**src/rtl/tcdm_wrr_mux_if.sv**
```systemverilog
// TCDM request/response bundle, NrPorts lanes wide. A single mux instance uses
// an NrPorts-wide bundle on its requester side and a one-lane bundle downstream.
interface tcdm_wrr_mux_if #(
  parameter int unsigned NrPorts   = 1,
  parameter int unsigned AddrWidth = 32,
  parameter int unsigned DataWidth = 32,
  parameter int unsigned UserWidth = 1
);
  localparam int unsigned StrbWidth = DataWidth / 8;

  logic [NrPorts-1:0]                 q_valid;
  logic [NrPorts-1:0]                 q_ready;
  logic [NrPorts-1:0][AddrWidth-1:0]  q_addr;
  logic [NrPorts-1:0]                 q_write;
  logic [NrPorts-1:0][DataWidth-1:0]  q_data;
  logic [NrPorts-1:0][StrbWidth-1:0]  q_strb;
  logic [NrPorts-1:0][UserWidth-1:0]  q_user;
  logic [NrPorts-1:0]                 p_valid;
  logic [NrPorts-1:0][DataWidth-1:0]  p_data;

  modport master (
    output q_valid, q_addr, q_write, q_data, q_strb, q_user,
    input  q_ready, p_valid, p_data
  );

  modport slave (
    input  q_valid, q_addr, q_write, q_data, q_strb, q_user,
    output q_ready, p_valid, p_data
  );
endinterface

```
**src/rtl/tcdm_wrr_mux.sv**
```systemverilog
// Weighted round-robin TCDM multiplexer: per-port credits refilled once per epoch,
// a grant lock while the downstream stalls, and an index FIFO routing in-order responses.
module tcdm_wrr_mux #(
  parameter int unsigned NrPorts     = 4,
  parameter int unsigned AddrWidth   = 32,
  parameter int unsigned DataWidth   = 32,
  parameter int unsigned UserWidth   = 1,
  parameter int unsigned RespDepth   = 2,
  parameter int unsigned WeightWidth = 4
) (
  input  logic                                clk_i,
  input  logic                                rst_i,
  input  logic [NrPorts-1:0][WeightWidth-1:0] weight_i,
  tcdm_wrr_mux_if.slave                       slv,
  tcdm_wrr_mux_if.master                      mst
);

  localparam int unsigned IdxW = (NrPorts > 1) ? $clog2(NrPorts) : 1;
  localparam int unsigned PtrW = (RespDepth > 1) ? $clog2(RespDepth) : 1;
  localparam int unsigned CntW = $clog2(RespDepth + 1);

  typedef logic [IdxW-1:0] idx_t;
  typedef logic [PtrW-1:0] ptr_t;

  logic [NrPorts-1:0][WeightWidth-1:0] credit_q;
  idx_t                                rr_q;
  logic                                lock_q;
  idx_t                                lock_idx_q;
  idx_t                                fifo_q [RespDepth];
  ptr_t                                wptr_q;
  ptr_t                                rptr_q;
  logic [CntW-1:0]                     count_q;

  logic [NrPorts-1:0] eligible;
  logic               sel_valid;
  idx_t               sel;
  logic               refill;
  logic               issue;
  logic               hs;
  logic               pop;
  idx_t               head;

  function automatic ptr_t ptr_inc(input ptr_t p);
    return (32'(p) == RespDepth - 1) ? '0 : p + 1'b1;
  endfunction

  always_comb begin
    for (int unsigned i = 0; i < NrPorts; i++) begin
      eligible[i] = slv.q_valid[i] && (credit_q[i] != '0);
    end
  end

  // A locked grant wins outright; otherwise scan forward from rr with wrap.
  always_comb begin
    int unsigned cand;
    cand      = 0;
    sel       = '0;
    sel_valid = 1'b0;
    if (lock_q) begin
      sel       = lock_idx_q;
      sel_valid = 1'b1;
    end else begin
      for (int unsigned k = 0; k < NrPorts; k++) begin
        cand = (32'(rr_q) + k) % NrPorts;
        if (!sel_valid && eligible[idx_t'(cand)]) begin
          sel       = idx_t'(cand);
          sel_valid = 1'b1;
        end
      end
    end
  end

  assign refill = !rst_i && (|slv.q_valid) && !sel_valid;
  assign issue  = !rst_i && sel_valid && (count_q < CntW'(RespDepth));
  assign hs     = issue && mst.q_ready[0];
  assign pop    = !rst_i && mst.p_valid[0] && (count_q != '0);
  assign head   = fifo_q[rptr_q];

  assign mst.q_valid[0] = issue;
  assign mst.q_addr[0]  = slv.q_addr[sel];
  assign mst.q_write[0] = slv.q_write[sel];
  assign mst.q_data[0]  = slv.q_data[sel];
  assign mst.q_strb[0]  = slv.q_strb[sel];
  assign mst.q_user[0]  = slv.q_user[sel];

  always_comb begin
    slv.q_ready      = '0;
    slv.q_ready[sel] = hs;
    slv.p_valid      = '0;
    slv.p_valid[head] = pop;
    for (int unsigned i = 0; i < NrPorts; i++) begin
      slv.p_data[i] = mst.p_data[0];
    end
  end

  // Control state: credits, pointer, lock and FIFO occupancy.
  always_ff @(posedge clk_i or posedge rst_i) begin
    if (rst_i) begin
      credit_q   <= '0;
      rr_q       <= '0;
      lock_q     <= 1'b0;
      lock_idx_q <= '0;
      wptr_q     <= '0;
      rptr_q     <= '0;
      count_q    <= '0;
    end else begin
      if (refill) begin
        for (int unsigned i = 0; i < NrPorts; i++) begin
          credit_q[i] <= (weight_i[i] == '0) ? WeightWidth'(1) : weight_i[i];
        end
      end else if (hs) begin
        credit_q[sel] <= credit_q[sel] - WeightWidth'(1);
      end
      if (hs) begin
        rr_q   <= (32'(sel) == NrPorts - 1) ? '0 : sel + 1'b1;
        lock_q <= 1'b0;
      end else if (issue) begin
        lock_q     <= 1'b1;
        lock_idx_q <= sel;
      end
      if (hs)  wptr_q <= ptr_inc(wptr_q);
      if (pop) rptr_q <= ptr_inc(rptr_q);
      case ({hs, pop})
        2'b10:   count_q <= count_q + 1'b1;
        2'b01:   count_q <= count_q - 1'b1;
        default: count_q <= count_q;
      endcase
    end
  end

  // FIFO payload needs no reset: occupancy alone decides what is valid.
  always_ff @(posedge clk_i) begin
    if (hs) fifo_q[wptr_q] <= sel;
  end

  always @(posedge clk_i) begin
    if (!rst_i && lock_q) begin
      assert (slv.q_valid[lock_idx_q])
        else $error("tcdm_wrr_mux: locked requester %0d dropped valid", lock_idx_q);
    end
    if (!rst_i) begin
      assert (!(mst.p_valid[0] && count_q == '0))
        else $warning("tcdm_wrr_mux: response with nothing outstanding dropped");
    end
  end

endmodule
```
**src/flat_wrapper.sv**
```systemverilog
// flat-port wrapper written by rule: the top's interface ports become plain ports
module tcdm_wrr_mux_flat 
#(
  parameter int unsigned NrPorts     = 4,
  parameter int unsigned AddrWidth   = 32,
  parameter int unsigned DataWidth   = 32,
  parameter int unsigned UserWidth   = 1,
  parameter int unsigned RespDepth   = 2,
  parameter int unsigned WeightWidth = 4
)
  (clk_i, rst_i, weight_i, slv_q_valid, slv_q_addr, slv_q_write, slv_q_data, slv_q_strb, slv_q_user, slv_q_ready, slv_p_valid, slv_p_data, mst_q_valid, mst_q_addr, mst_q_write, mst_q_data, mst_q_strb, mst_q_user, mst_q_ready, mst_p_valid, mst_p_data);
  tcdm_wrr_mux_if #(.NrPorts(NrPorts), .AddrWidth(AddrWidth), .DataWidth(DataWidth), .UserWidth(UserWidth)) slv_i ();
  tcdm_wrr_mux_if #(.NrPorts(NrPorts), .AddrWidth(AddrWidth), .DataWidth(DataWidth), .UserWidth(UserWidth)) mst_i ();
  input  logic clk_i;
  input  logic rst_i;
  input  logic [NrPorts-1:0][WeightWidth-1:0] weight_i;
  input wire logic [$bits(slv_i.q_valid)-1:0] slv_q_valid;
  input wire logic [$bits(slv_i.q_addr)-1:0] slv_q_addr;
  input wire logic [$bits(slv_i.q_write)-1:0] slv_q_write;
  input wire logic [$bits(slv_i.q_data)-1:0] slv_q_data;
  input wire logic [$bits(slv_i.q_strb)-1:0] slv_q_strb;
  input wire logic [$bits(slv_i.q_user)-1:0] slv_q_user;
  output wire logic [$bits(slv_i.q_ready)-1:0] slv_q_ready;
  output wire logic [$bits(slv_i.p_valid)-1:0] slv_p_valid;
  output wire logic [$bits(slv_i.p_data)-1:0] slv_p_data;
  output wire logic [$bits(mst_i.q_valid)-1:0] mst_q_valid;
  output wire logic [$bits(mst_i.q_addr)-1:0] mst_q_addr;
  output wire logic [$bits(mst_i.q_write)-1:0] mst_q_write;
  output wire logic [$bits(mst_i.q_data)-1:0] mst_q_data;
  output wire logic [$bits(mst_i.q_strb)-1:0] mst_q_strb;
  output wire logic [$bits(mst_i.q_user)-1:0] mst_q_user;
  input wire logic [$bits(mst_i.q_ready)-1:0] mst_q_ready;
  input wire logic [$bits(mst_i.p_valid)-1:0] mst_p_valid;
  input wire logic [$bits(mst_i.p_data)-1:0] mst_p_data;
  assign slv_i.q_valid = slv_q_valid;
  assign slv_i.q_addr = slv_q_addr;
  assign slv_i.q_write = slv_q_write;
  assign slv_i.q_data = slv_q_data;
  assign slv_i.q_strb = slv_q_strb;
  assign slv_i.q_user = slv_q_user;
  assign slv_q_ready = slv_i.q_ready;
  assign slv_p_valid = slv_i.p_valid;
  assign slv_p_data = slv_i.p_data;
  assign mst_q_valid = mst_i.q_valid;
  assign mst_q_addr = mst_i.q_addr;
  assign mst_q_write = mst_i.q_write;
  assign mst_q_data = mst_i.q_data;
  assign mst_q_strb = mst_i.q_strb;
  assign mst_q_user = mst_i.q_user;
  assign mst_i.q_ready = mst_q_ready;
  assign mst_i.p_valid = mst_p_valid;
  assign mst_i.p_data = mst_p_data;
  tcdm_wrr_mux #(.NrPorts(NrPorts), .AddrWidth(AddrWidth), .DataWidth(DataWidth), .UserWidth(UserWidth), .RespDepth(RespDepth), .WeightWidth(WeightWidth)) u_core (.clk_i(clk_i), .rst_i(rst_i), .weight_i(weight_i), .slv(slv_i), .mst(mst_i));
endmodule
```
**config.mk**
```make
export PLATFORM = asap7
export DESIGN_NAME = tcdm_wrr_mux_flat
export DESIGN_NICKNAME = d
export VERILOG_FILES = /design/src/rtl/tcdm_wrr_mux_if.sv /design/src/rtl/tcdm_wrr_mux.sv /design/src/flat_wrapper.sv
export SDC_FILE = /design/constraint.sdc
export NUM_CORES = 1
export LEC_CHECK = 0
export BUFFER_PORTS_ARGS = -buffer_cell BUFx4_ASAP7_75t_R
export CAP_MARGIN = 10
export CORE_AREA = 1.5 1.5 28.2 28.4
export CORNER = WC
export CTS_CLUSTER_DIAMETER = 15
export CTS_CLUSTER_SIZE = 40
export DETAILED_ROUTE_END_ITERATION = 12
export DIE_AREA = 0 0 29.7 29.9
export MAX_ROUTING_LAYER = M5
export PLACE_DENSITY = 0.37
export SLEW_MARGIN = 40
export SYNTH_ARGS = -nofsm -noshare
export SYNTH_HDL_FRONTEND = slang
export SYNTH_SLANG_ARGS = --single-unit
```
**constraint.sdc**
```tcl
# times in ps, capacitances in fF
create_clock -name clk_i -period 1410 [get_ports clk_i]
set_input_delay 211.5 -clock clk_i [delete_from_list [all_inputs] [get_ports clk_i]]
set_output_delay 211.5 -clock clk_i [all_outputs]
set_load 10 [all_outputs]
```
Word-level counts from Yosys, hierarchy flattened
Memory sizes are Yosys's and may differ from the RTL's.
Cells that the tools add are included.

word-level totals
  register bits after elaboration = 25
  RAM bits = 4
  input bits = 438
  output and inout port bits = 420
  word-level logic and storage cells = 124
  memories = 1

memory list
  name           words  bits a word  rd ports  clocked after Yosys merged registers in  write ports  line                RTL
  u_core.fifo_q  2      2            1         0                                        1            tcdm_wrr_mux.sv:29  idx_t fifo_q [RespDepth];

operators by class
  add/sub/neg operators = 9
  $lt $le $gt $ge = 9
  equal/unequal tests = 3
  multiplexer cells = 54
  bitwise operators = 3
  reductions and logical operators = 35

operators by type and width
  operator                                                                              count
  32-bit binary-select mux with 2-bit select                                            2
  32-bit two-way mux                                                                    2
  16-bit two-way mux                                                                    2
  4-bit two-way mux                                                                     7
  1-bit two-way mux                                                                     22
  2-bit by 3-bit less-than comparator with 1-bit output (second input constant)         6
  4-bit binary-select mux with 2-bit select                                             2
  16-bit bitwise mux                                                                    1
  1-bit logical AND                                                                     16
  4-bit zero test                                                                       4
  4-bit nonzero test                                                                    4
  1-bit binary-select mux with 2-bit select                                             6
  2-bit two-way mux                                                                     6
  4-bit bitwise AND                                                                     2
  4-bit demux with 2-bit select                                                         1
  2-bit nonzero test                                                                    4
  2-bit by 1-bit adder with 2-bit output (second input constant)                        3
  1-bit zero test                                                                       5
  2-bit adder (second input constant)                                                   2
  1-bit demux with 2-bit select                                                         2
  2-bit == test (second input constant)                                                 2
  2-bit by 1-bit greater-or-equal comparator with 1-bit output (second input constant)  2
  2-bit case mux with 2 select lines                                                    1
  4-bit OR reduction                                                                    1
  7 further kinds                                                                       8

Longest topological paths before layout
Gate-level depths: netlist of run 1.

  depth after elaboration = 25
  depth in mapped cells = 13
  gate-level depth less buffers = 11

Least setup slack after synthesis of run 1
No wires, ideal clock.

  kind = input port to output port
  start = input slv_q_valid[0]
  end = output mst_q_data[22]
  data arrival time = 648.2 ps
  required time = 1198.5 ps
  setup slack = 550.3 ps
  stages = 10
  buffers on the path = 2
  path through = INVx1 -> OR2x4 -> OA211x2 -> OAI21x1 -> NAND2x1 -> BUFx2 -> BUFx2 -> AND2x2 -> OR3x1 -> OA21x2

between the ends
  word-level cells in the longest chain between the ends = 19
  elaborated cells between the ends (all ways) = 28
  classes of those cells = mux: 21; reduce/logical: 7

ends and longest elaborated chain
  item                                          line                RTL
  start, declared                               flat_wrapper.sv:17  input wire logic [$bits(slv_i.q_valid)-1:0] slv_q_valid;
  1-bit logical AND *                           tcdm_wrr_mux.sv:49  eligible[i] = slv.q_valid[i] && (credit_q[i] != '0);
  1-bit binary-select mux with 2-bit select     tcdm_wrr_mux.sv:65  if (!sel_valid && eligible[idx_t'(cand)]) begin
  1-bit two-way mux (not written as such)       tcdm_wrr_mux.sv:65
  1-bit two-way mux                             tcdm_wrr_mux.sv:65
  1-bit two-way mux                             tcdm_wrr_mux.sv:59  if (lock_q) begin
  1-bit zero test                               tcdm_wrr_mux.sv:65
  1-bit logical AND                             tcdm_wrr_mux.sv:65
  1-bit two-way mux                             tcdm_wrr_mux.sv:65
  [3 not listed]                                -
  1-bit two-way mux                             tcdm_wrr_mux.sv:65
  1-bit two-way mux                             tcdm_wrr_mux.sv:59
  1-bit zero test                               tcdm_wrr_mux.sv:65
  1-bit logical AND                             tcdm_wrr_mux.sv:65
  2-bit two-way mux *                           tcdm_wrr_mux.sv:65
  2-bit two-way mux *                           tcdm_wrr_mux.sv:59
  32-bit binary-select mux with 2-bit select *  tcdm_wrr_mux.sv:82  assign mst.q_data[0] = slv.q_data[sel];
  32-bit two-way mux (not written as such) *    tcdm_wrr_mux.sv:82
  end, declared                                 flat_wrapper.sv:29  output wire logic [$bits(mst_i.q_data)-1:0] mst_q_data;

Mark *: on every way between the ends. The rest lies on a longest branch, timed or not. The select of a mux whose other input is x is not followed.

Worst setup path in the final report of run 1
  start = input slv_q_valid[2]
  end = output mst_q_data[22]

Same word-level chain as after synthesis.

==> impl_metrics.env, run 1 <==
export IMPL_status="complete, no violations"
export IMPL_yosys_area_share_simple_pct=31.6
export IMPL_placed_area_um2=129
export IMPL_cp_data_arrival_time_ps=833
export IMPL_ys_warn_count=646
export IMPL_clk_latency_ps=68
export IMPL_stdcell_area_um2=132
export IMPL_avgViaCountPerCell=6.29
export IMPL_nets=1746
export IMPL_core_um2=713
export IMPL_wl_m3_um=1700
export IMPL_powerDensity_nw_per_um2=5820
export IMPL_hold_path_class="reg2reg"
export IMPL_ys_seq_area_share_pct=10.7
export IMPL_timing_rr_end="u_core.credit_q[7]$_DFFE_PP0P_"
export IMPL_synthAdderAreaFrac_pct=0
export IMPL_finalCritPeriodShare_pct=74.1
export IMPL_fin_hold_ws_ps=88.7
export IMPL_io_buffers=382
export IMPL_report_final_slew_viol_count=0
export IMPL_r2r_cells=10
export IMPL_finalSetupViolCount=0
export IMPL_nFillCells=3165
export IMPL_wl_m2_um=1810
export IMPL_layout_commonest_cell="BUFx4"
export IMPL_grt_pass1_wl_um=6260
export IMPL_num_vias=9788
export IMPL_cap_violations=0
export IMPL_gp_congestion=0.593
export IMPL_io_pin_count=858
export IMPL_endpoint_kind="output pin"
export IMPL_fp_row_count=99
export IMPL_cts_tree="built"
export IMPL_rsz0062_at_grt="no"
export IMPL_synth_cell_types=43
export IMPL_cts_htree_levels=2
export IMPL_drtAntennaViolNets=0
export IMPL_synthXorXnorAreaFrac_pct=0.980
export IMPL_antenna_cells=0
export IMPL_final_cell_mix="BUFx4 (382), TIELOx1 (213), AND3x1 (149)"
export IMPL_endpoint="mst_q_data[22]"
export IMPL_routedWlPerCell_um=2.91
export IMPL_clockBufferDepth=2
export IMPL_finalWirelength_um=4530
export IMPL_grt_pass1_vias=9304
export IMPL_synth_compound_area_share_pct=23.9
export IMPL_cts_clk_slew_worst_paths_ps=20
export IMPL_finalSetupTns_ps=0
export IMPL_regToRegSetupSlack_ps=586
export IMPL_die_y_um=29.9
export IMPL_total_power_mw=0.767
export IMPL_synth_top_area_cell="BUFx2"
export IMPL_grt_max_degree=62
export IMPL_drt_iter0_drc=115
export IMPL_drt_pass1_iter_count=3
export IMPL_post_cts_resized=0
export IMPL_synth_ff_latch_count=29
export IMPL_dieArea_um2=888
export IMPL_synthCells=1074
export IMPL_fin_skew_ps=3.68
export IMPL_syn_to_final_growth_pct=32.1
export IMPL_leakage_nw=1520
export IMPL_cp_start_kind="input port"
export IMPL_cts_root_buffer="BUFx8"
export IMPL_hpwlAfterDp_um=3830
export IMPL_avgSynthCellArea_um2=0.0928
export IMPL_drive_gt1_share_pct=47.5
export IMPL_grt_overflow=0
export IMPL_start_util_pct=14.0
export IMPL_ir_drop_uv=2680
export IMPL_criticalPathCategory="in2out"
export IMPL_cts_hold_buf=0
export IMPL_cts_setup_buffers=0
export IMPL_worstPathMaxFanout=36
export IMPL_worstPathRequired_ps=1199
export IMPL_wl_m4_um=444
export IMPL_tightest_slew_ps=177
export IMPL_cts_buffers=5
export IMPL_fmax_mhz=957
export IMPL_groute_usage_overall_pct=7.48
export IMPL_startpoint="slv_q_valid[2]"
export IMPL_hold_violations=0
export IMPL_timing_rr_start="u_core.rr_q[1]$_DFFE_PP0P_"
export IMPL_multi_input_area_um2=56.4
export IMPL_synth_comb_area_leader="buffers and inverters"
export IMPL_dieWidth_um=29.7
export IMPL_register_area_um2=10.6
export IMPL_netlist_top_cells_area="BUFx2 (30%), AND3x1 (13%), DFFASRHQNx1 (9.5%)"
export IMPL_period_minus_slack_ps=1045
export IMPL_remaining_drc_errors=0
export IMPL_synth_area_um2=99.7
export IMPL_cts_sinks=29
export IMPL_synthDominantCellAreaShare_pct=29.6
export IMPL_slew_limit_headroom_pct=44.8
-- power breakdown --
part,leakage (nW),switching [mW],internal [mW]
Sequential,71.5,0.0105,0.0325
Combinational,1420,0.413,0.286
Clock,27.3,0.00773,0.0154
-- critical path, stage by stage --
cell     delay (ps)
BUFx4            31
INVx1            37
OR2x2            49
OA21x2           40
AOI22x1          78
NAND2x1          43
BUFx6f           50
BUFx12f          40
BUFx16f          42
AND2x2           45
OR3x1            48
OA21x2           31
BUFx4            56
-- flip-flops by register name (all words and copies together) (netlist names) --
name,count
u_core.lock_idx_q,2
u_core.fifo_q,4
u_core.lock_q,1
u_core.rptr_q,1
u_core.credit_q,16
u_core.rr_q,2
u_core.count_q,2
u_core.wptr_q,1
-- cell families after synthesis --
kind of cell	Yosys count
other	2
AND/OR/NAND/NOR	357
buffers and inverters	454
AO/OA/AOI/OAI	226
XOR/XNOR	6
flip-flops	29
-- cell type report --
class	instances	area share, %
timing repair buffer	408	33.4
sequential	29	8.08
multi-input combinational	589	42.8
clock buffer	8	1.08
inverter	37	1.30
tap	248	5.49
tie	238	7.90
-- Yosys cell counts (all sizes together) --
cell type  instances
XOR2               1
AOI221             1
OR4                1
AO21              90
TIEHI              1
NAND2             15
AO22               7
NOR3               1
OA211              6
AO33               1
AND2              79
OAI21              7
AND5               1
AND4               6
DFFASRHQN         25
AND3             149
OAI22              1
OA222              1
OA31               4
OA221              2
AOI21              3
AO221             10
INV               37
BUF              417
AO32               1
AOI22              3
OA21              89
XNOR2              5
NOR2              16
TIELO              1
OR2                7
DFFHQN             4
OR3               82
-- worst min path at each step --
stage	startpoint	to	cells after the start
global route	u_core.count_q[0]$_DFFE_PP0P_	u_core.count_q[0]$_DFFE_PP0P_	1
floorplan	u_core.count_q[0]$_DFFE_PP0P_	u_core.count_q[0]$_DFFE_PP0P_	1
CTS	u_core.count_q[0]$_DFFE_PP0P_	u_core.count_q[0]$_DFFE_PP0P_	1
detailed placement	u_core.count_q[0]$_DFFE_PP0P_	u_core.count_q[0]$_DFFE_PP0P_	1
finish	u_core.count_q[0]$_DFFE_PP0P_	u_core.count_q[0]$_DFFE_PP0P_	1
global placement	u_core.count_q[0]$_DFFE_PP0P_	u_core.count_q[0]$_DFFE_PP0P_	1
-- stage by stage --
stage	utilization (%)	cells	setup WS [ps]
2_1_floorplan	-	1310	550
3_3_place_gp	17.7	1534	353
3_5_place_dp	18.1	1546	359
4_1_cts	18.3	1554	358
5_1_grt	18.5	1557	333
6_report	18.5	1557	365
-- per-layer routing --
metal / vias up / share of wire (%) / GRT usage [%]
M1: 3524 / - / -
M2: 4870 / 40 / 13.2
M3: 870 / 38 / 9.36
M4: 524 / 9.8 / 2.10
M5: 0 / 13 / 3.96
M6: 0 / 0 / -
M7: - / 0 / -
Power figures use the tool's default switching activity.
==> run 2, diff against run 1 <==
- CORE_AREA: 1.5 1.5 28.2 28.4 -> 1.5 1.5 27.6 27.8
- DIE_AREA: 0 0 29.7 29.9 -> 0 0 29.1 29.3
- PLACE_DENSITY: 0.37 -> 0.39
- clock period: 1410 -> 956 ps (I/O delays scaled with it)
==> impl_metrics.env, run 2 (synthesized netlist as in run 1, its figures left out) <==
export IMPL_die_y_um=29.3
export IMPL_avgViaCountPerCell=6.30
export IMPL_cp_data_arrival_time_ps=745
export IMPL_fin_skew_ps=2.74
export IMPL_stdcell_area_um2=131
export IMPL_finalWirelength_um=4670
export IMPL_finalCritPeriodShare_pct=92.9
export IMPL_cts_buffers=5
export IMPL_wl_m3_um=1710
export IMPL_placed_cells=1537
export IMPL_cap_violations=0
export IMPL_start_util_pct=14.7
export IMPL_powerDensity_nw_per_um2=8600
export IMPL_placed_area_um2=128
export IMPL_io_pin_count=858
export IMPL_r2r_cells=10
export IMPL_nets=1745
export IMPL_leakage_nw=1500
export IMPL_hold_path_depth=1
export IMPL_fp_row_count=96
export IMPL_hold_path_class="reg2reg"
export IMPL_timing_rr_start="u_core.credit_q[4]$_DFFE_PP0P_"
export IMPL_path_buf_inv=5
export IMPL_antenna_cells=0
export IMPL_dieWidth_um=29.1
export IMPL_cts_sinks=29
export IMPL_grt_max_degree=73
export IMPL_clockBufferDepth=2
export IMPL_cp_slowest_cell="DFFASRHQNx1"
export IMPL_largest_reg_flops=16
export IMPL_layout_commonest_cell="BUFx4"
export IMPL_tightest_slew_ps=183
export IMPL_status="complete, no violations"
export IMPL_grt_pass1_vias=9194
export IMPL_worstPathRequired_ps=813
export IMPL_routedWlPerCell_um=3.01
export IMPL_top_register="u_core.credit_q"
export IMPL_fin_cells=1549
export IMPL_cts_tree="built"
export IMPL_grt_util_m3_pct=9.83
export IMPL_clk_latency_ps=67
export IMPL_min_delay_start="u_core.count_q[0]$_DFFE_PP0P_"
export IMPL_gp_congestion=0.580
export IMPL_top_regs="u_core.credit_q: 16 flops, u_core.fifo_q: 4 flops"
export IMPL_fmax_mhz=1130
export IMPL_grt_overflow=0
export IMPL_setup_slack_ps=67.4
export IMPL_wl_m2_um=1920
export IMPL_core_um2=676
export IMPL_path_depth=12
export IMPL_grt_pass1_wl_um=6390
export IMPL_endpoint_kind="output pin"
export IMPL_finalSetupTns_ps=0
export IMPL_crit_chain="AND4x2, OR2x2, OA21x2, AOI22x1, BUFx3, BUFx6f, BUFx16f, BUFx16f, AND3x1, OR3x1, OA21x2, BUFx4"
export IMPL_cts_htree_levels=2
export IMPL_io_buffers=382
export IMPL_groute_usage_overall_pct=8.02
export IMPL_cts_root_buffer="BUFx8"
export IMPL_criticalPathCategory="reg2out"
export IMPL_cp_start_kind="flip-flop"
export IMPL_cts_hold_buf=0
export IMPL_grtUsagem4_pct=2.70
export IMPL_finalSetupViolCount=0
export IMPL_regToRegSetupSlack_ps=218
export IMPL_drt_pass1_iter_count=4
export IMPL_drtAntennaViolNets=0
export IMPL_cp_top_family="buffers and inverters"
export IMPL_worstPathMaxFanout=40
export IMPL_wl_m4_um=483
export IMPL_final_cell_mix="BUFx4 (382), TIELOx1 (213), AND3x1 (149)"
export IMPL_hpwlAfterDp_um=3930
export IMPL_ir_drop_uv=2750
export IMPL_cts_clk_slew_worst_paths_ps=21
export IMPL_report_final_slew_viol_count=0
export IMPL_rsz0062_at_grt="no"
export IMPL_top_usage_layer="M2"
export IMPL_period_minus_slack_ps=889
export IMPL_post_place_ws_ps=123
export IMPL_slew_limit_headroom_pct=42.9
export IMPL_hold_violations=0
export IMPL_post_cts_resized=0
export IMPL_remaining_drc_errors=0
export IMPL_num_vias=9760
export IMPL_drt_iter0_drc=159
export IMPL_cts_setup_buffers=0
export IMPL_max_stage_delay_ps=104
export IMPL_timing_rr_end="u_core.credit_q[7]$_DFFE_PP0P_"
export IMPL_dieArea_um2=853
export IMPL_syn_to_final_growth_pct=31.0
export IMPL_total_power_mw=1.12
export IMPL_drive_gt1_share_pct=47.5
export IMPL_min_to="u_core.count_q[0]$_DFFE_PP0P_"
export IMPL_m2_usage_pct=14.3
==> run 2: cell types whose count changed in the layout (fill, tap and decap cells not counted), sizes merged <==
cell / change
BUF: -1
==> run 2: through the flow <==
| step | hold slack (ps) | utilization [%] |
|---|---|---|
| after detailed placement | 89.5 | 18.9 |
| after floorplan | 84.1 | - |
| after global routing | 92.5 | 19.3 |
| after global placement | 86.9 | 18.7 |
| after CTS | 89.8 | 19.1 |
| final | 90.6 | 19.3 |
==> run 2: routing by layer <==
layer  vias up  share of wire (%)
M2        4911                 41
M3         847                 37
M1        3521                  -
M5           0                 12
M7           -                  0
M6           0                  0
M4         481                 10
==> run 2: area by class of cell <==
cell class / count / area, um2
fillers: 3082 / 545
multi-input cells: 589 / 56.4
repair buffers: 407 / 43.1
flip-flops and latches: 29 / 10.6
tie cells: 238 / 10.4
well taps: 241 / 7.03
inverters: 37 / 1.71
clock buffers: 8 / 1.43
==> run 2: how the worst max path moves through the flow <==
| stage | startpoint | endpoint | slack [ps] |
|---|---|---|---|
| 2_1_floorplan | slv_q_valid[0] | mst_q_data[22] | 232 |
| 3_3_place_gp | slv_q_valid[2] | mst_q_addr[29] | 121 |
| 3_5_place_dp | slv_q_valid[2] | mst_q_addr[12] | 123 |
| 4_1_cts | u_core.credit_q[4]$_DFFE_PP0P_ | mst_q_addr[12] | 92 |
| 5_1_grt | u_core.credit_q[4]$_DFFE_PP0P_ | mst_q_addr[29] | 45 |
| 6_report | u_core.credit_q[10]$_DFFE_PP0P_ | mst_q_addr[29] | 67 |
==> run 2: power by group <==
part / switching (mW) / leakage [nW] / internal (mW)
Combinational: 0.612 / 1400 / 0.413
Sequential: 0.0156 / 71.5 / 0.0479
Clock: 0.0109 / 27.3 / 0.0227
==> run 3, diff against run 2 <==
- CAP_MARGIN: 10 -> 20
- CORE_AREA: 1.5 1.5 27.6 27.8 -> 1.5 1.5 28.2 28.4
- DIE_AREA: 0 0 29.1 29.3 -> 0 0 29.7 29.9
- PLACE_DENSITY: 0.39 -> 0.37
- clock period: 956 -> 1110 ps (I/O delays scaled with it)
==> impl_metrics.env, run 3 (synthesized netlist as in run 1, its figures left out) <==
export IMPL_drt_pass1_iter_count=4
export IMPL_post_cts_resized=0
export IMPL_drt_iter0_drc=159
export IMPL_finalWirelength_um=4530
export IMPL_hold_path_depth=1
export IMPL_finalCritPeriodShare_pct=85.4
export IMPL_slew_limit_headroom_pct=43.6
export IMPL_max_stage_delay_ps=105
export IMPL_endpoint_kind="output pin"
export IMPL_core_um2=713
export IMPL_m2_usage_pct=13.2
export IMPL_top_regs="u_core.credit_q: 16 flops, u_core.fifo_q: 4 flops"
export IMPL_remaining_drc_errors=0
export IMPL_min_delay_start="u_core.count_q[0]$_DFFE_PP0P_"
export IMPL_finalSetupViolCount=0
export IMPL_grt_pass1_wl_um=6180
export IMPL_antenna_cells=0
export IMPL_setup_slack_ps=162
export IMPL_status="complete, no violations"
export IMPL_routedWlPerCell_um=2.91
export IMPL_dieArea_um2=888
export IMPL_worstPathMaxFanout=32
export IMPL_fin_hold_ws_ps=89.8
export IMPL_start_util_pct=14.0
export IMPL_min_to="u_core.count_q[0]$_DFFE_PP0P_"
export IMPL_ir_drop_uv=2550
export IMPL_clockBufferDepth=2
export IMPL_placed_cells=1545
export IMPL_fin_cells=1556
export IMPL_syn_to_final_growth_pct=31.0
export IMPL_tightest_slew_ps=180
export IMPL_cts_sinks=29
export IMPL_stdcell_area_um2=131
export IMPL_layout_commonest_cell="BUFx4"
export IMPL_regToRegSetupSlack_ps=358
export IMPL_clk_latency_ps=67
export IMPL_num_vias=9727
export IMPL_cts_htree_levels=2
export IMPL_fin_skew_ps=2.82
export IMPL_final_cell_mix="BUFx4 (382), TIELOx1 (213), AND3x1 (149)"
export IMPL_drive_gt1_share_pct=47.5
export IMPL_powerDensity_nw_per_um2=7380
export IMPL_cp_start_kind="flip-flop"
export IMPL_grt_util_m3_pct=9.06
export IMPL_leakage_nw=1490
export IMPL_fmax_mhz=1060
export IMPL_period_minus_slack_ps=948
export IMPL_fp_row_count=99
export IMPL_cp_data_arrival_time_ps=781
export IMPL_rsz0062_at_grt="no"
export IMPL_gp_congestion=0.595
export IMPL_die_y_um=29.9
export IMPL_report_final_slew_viol_count=0
export IMPL_placed_area_um2=128
export IMPL_worstPathRequired_ps=944
export IMPL_timing_rr_end="u_core.credit_q[7]$_DFFE_PP0P_"
export IMPL_grtUsagem4_pct=2.13
export IMPL_nets=1745
export IMPL_cts_tree="built"
export IMPL_top_usage_layer="M2"
export IMPL_post_place_ws_ps=167
export IMPL_groute_usage_overall_pct=7.43
export IMPL_hold_violations=0
export IMPL_wl_m2_um=1810
export IMPL_crit_chain="AND4x1, OR2x4, OA211x2, OAI21x1, BUFx3, BUFx5, BUFx16f, BUFx12f, AND3x1, AO21x1, OA21x2, BUFx4"
export IMPL_io_buffers=382
export IMPL_top_register="u_core.credit_q"
export IMPL_cts_root_buffer="BUFx8"
export IMPL_cp_slowest_cell="DFFASRHQNx1"
export IMPL_grt_max_degree=64
export IMPL_grt_pass1_vias=9103
export IMPL_io_pin_count=858
export IMPL_wl_m3_um=1660
export IMPL_criticalPathCategory="reg2out"
export IMPL_grt_overflow=0
export IMPL_nFillCells=3139
export IMPL_finalSetupTns_ps=0
export IMPL_cts_buffers=5
export IMPL_cts_hold_buf=0
export IMPL_hpwlAfterDp_um=3810
export IMPL_cts_setup_buffers=0
export IMPL_drtAntennaViolNets=0
export IMPL_cts_clk_slew_worst_paths_ps=21
export IMPL_r2r_cells=9
export IMPL_cap_violations=0
export IMPL_largest_reg_flops=16
export IMPL_dieWidth_um=29.7
export IMPL_avgViaCountPerCell=6.25
export IMPL_wl_m4_um=457
export IMPL_hold_path_class="reg2reg"
export IMPL_timing_rr_start="u_core.rr_q[1]$_DFFE_PP0P_"
[run 3: layer usage]
metal / part of all wire (%) / vias to the layer above
M7: 0 / -
M6: 0 / 0
M5: 13 / 0
M4: 10 / 520
M3: 37 / 878
M2: 40 / 4808
M1: - / 3521
[run 3: worst max path at each step]
stage                                   startpoint              to
finish              u_core.credit_q[2]$_DFFE_PP0P_   mst_q_data[3]
global route        u_core.credit_q[2]$_DFFE_PP0P_   mst_q_data[3]
CTS                 u_core.credit_q[2]$_DFFE_PP0P_   mst_q_data[3]
detailed placement                  slv_q_valid[0]   mst_q_data[3]
global placement                    slv_q_valid[0]  mst_q_addr[13]
floorplan                           slv_q_valid[0]  mst_q_data[22]
[run 3: power breakdown]
group,switching (mW),internal (mW),total (mW)
Combinational,0.523,0.355,0.880
Sequential,0.0133,0.0413,0.0547
Clock,0.00917,0.0196,0.0288
[run 3: critical path: cells and delay by family (launching register included)]
kind / cells / cell delay (ps)
compound gates: 4 / 161
buf+inv: 5 / 276
flops: 1 / 105
simple gates: 3 / 150
[run 3: stage by stage]
| step | total power, mW | utilization (%) |
|---|---|---|
| 3_3_place_gp | 0.931 | 17.8 |
| 2_1_floorplan | 0.778 | - |
| 5_1_grt | 1.00 | 18.3 |
| 4_1_cts | 0.967 | 18.2 |
| 3_5_place_dp | 0.936 | 18.0 |
| 6_report | 0.964 | 18.3 |
[run 3: final cells by class]
| class | instances | area (um2) | area share [%] |
|---|---|---|---|
| multi-input combinational | 589 | 56.4 | 43.1 |
| timing repair buffer | 407 | 42.9 | 32.8 |
| sequential | 29 | 10.6 | 8.15 |
| tie | 238 | 10.4 | 7.97 |
| tap | 248 | 7.23 | 5.54 |
| inverter | 37 | 1.71 | 1.31 |
| clock buffer | 8 | 1.43 | 1.09 |
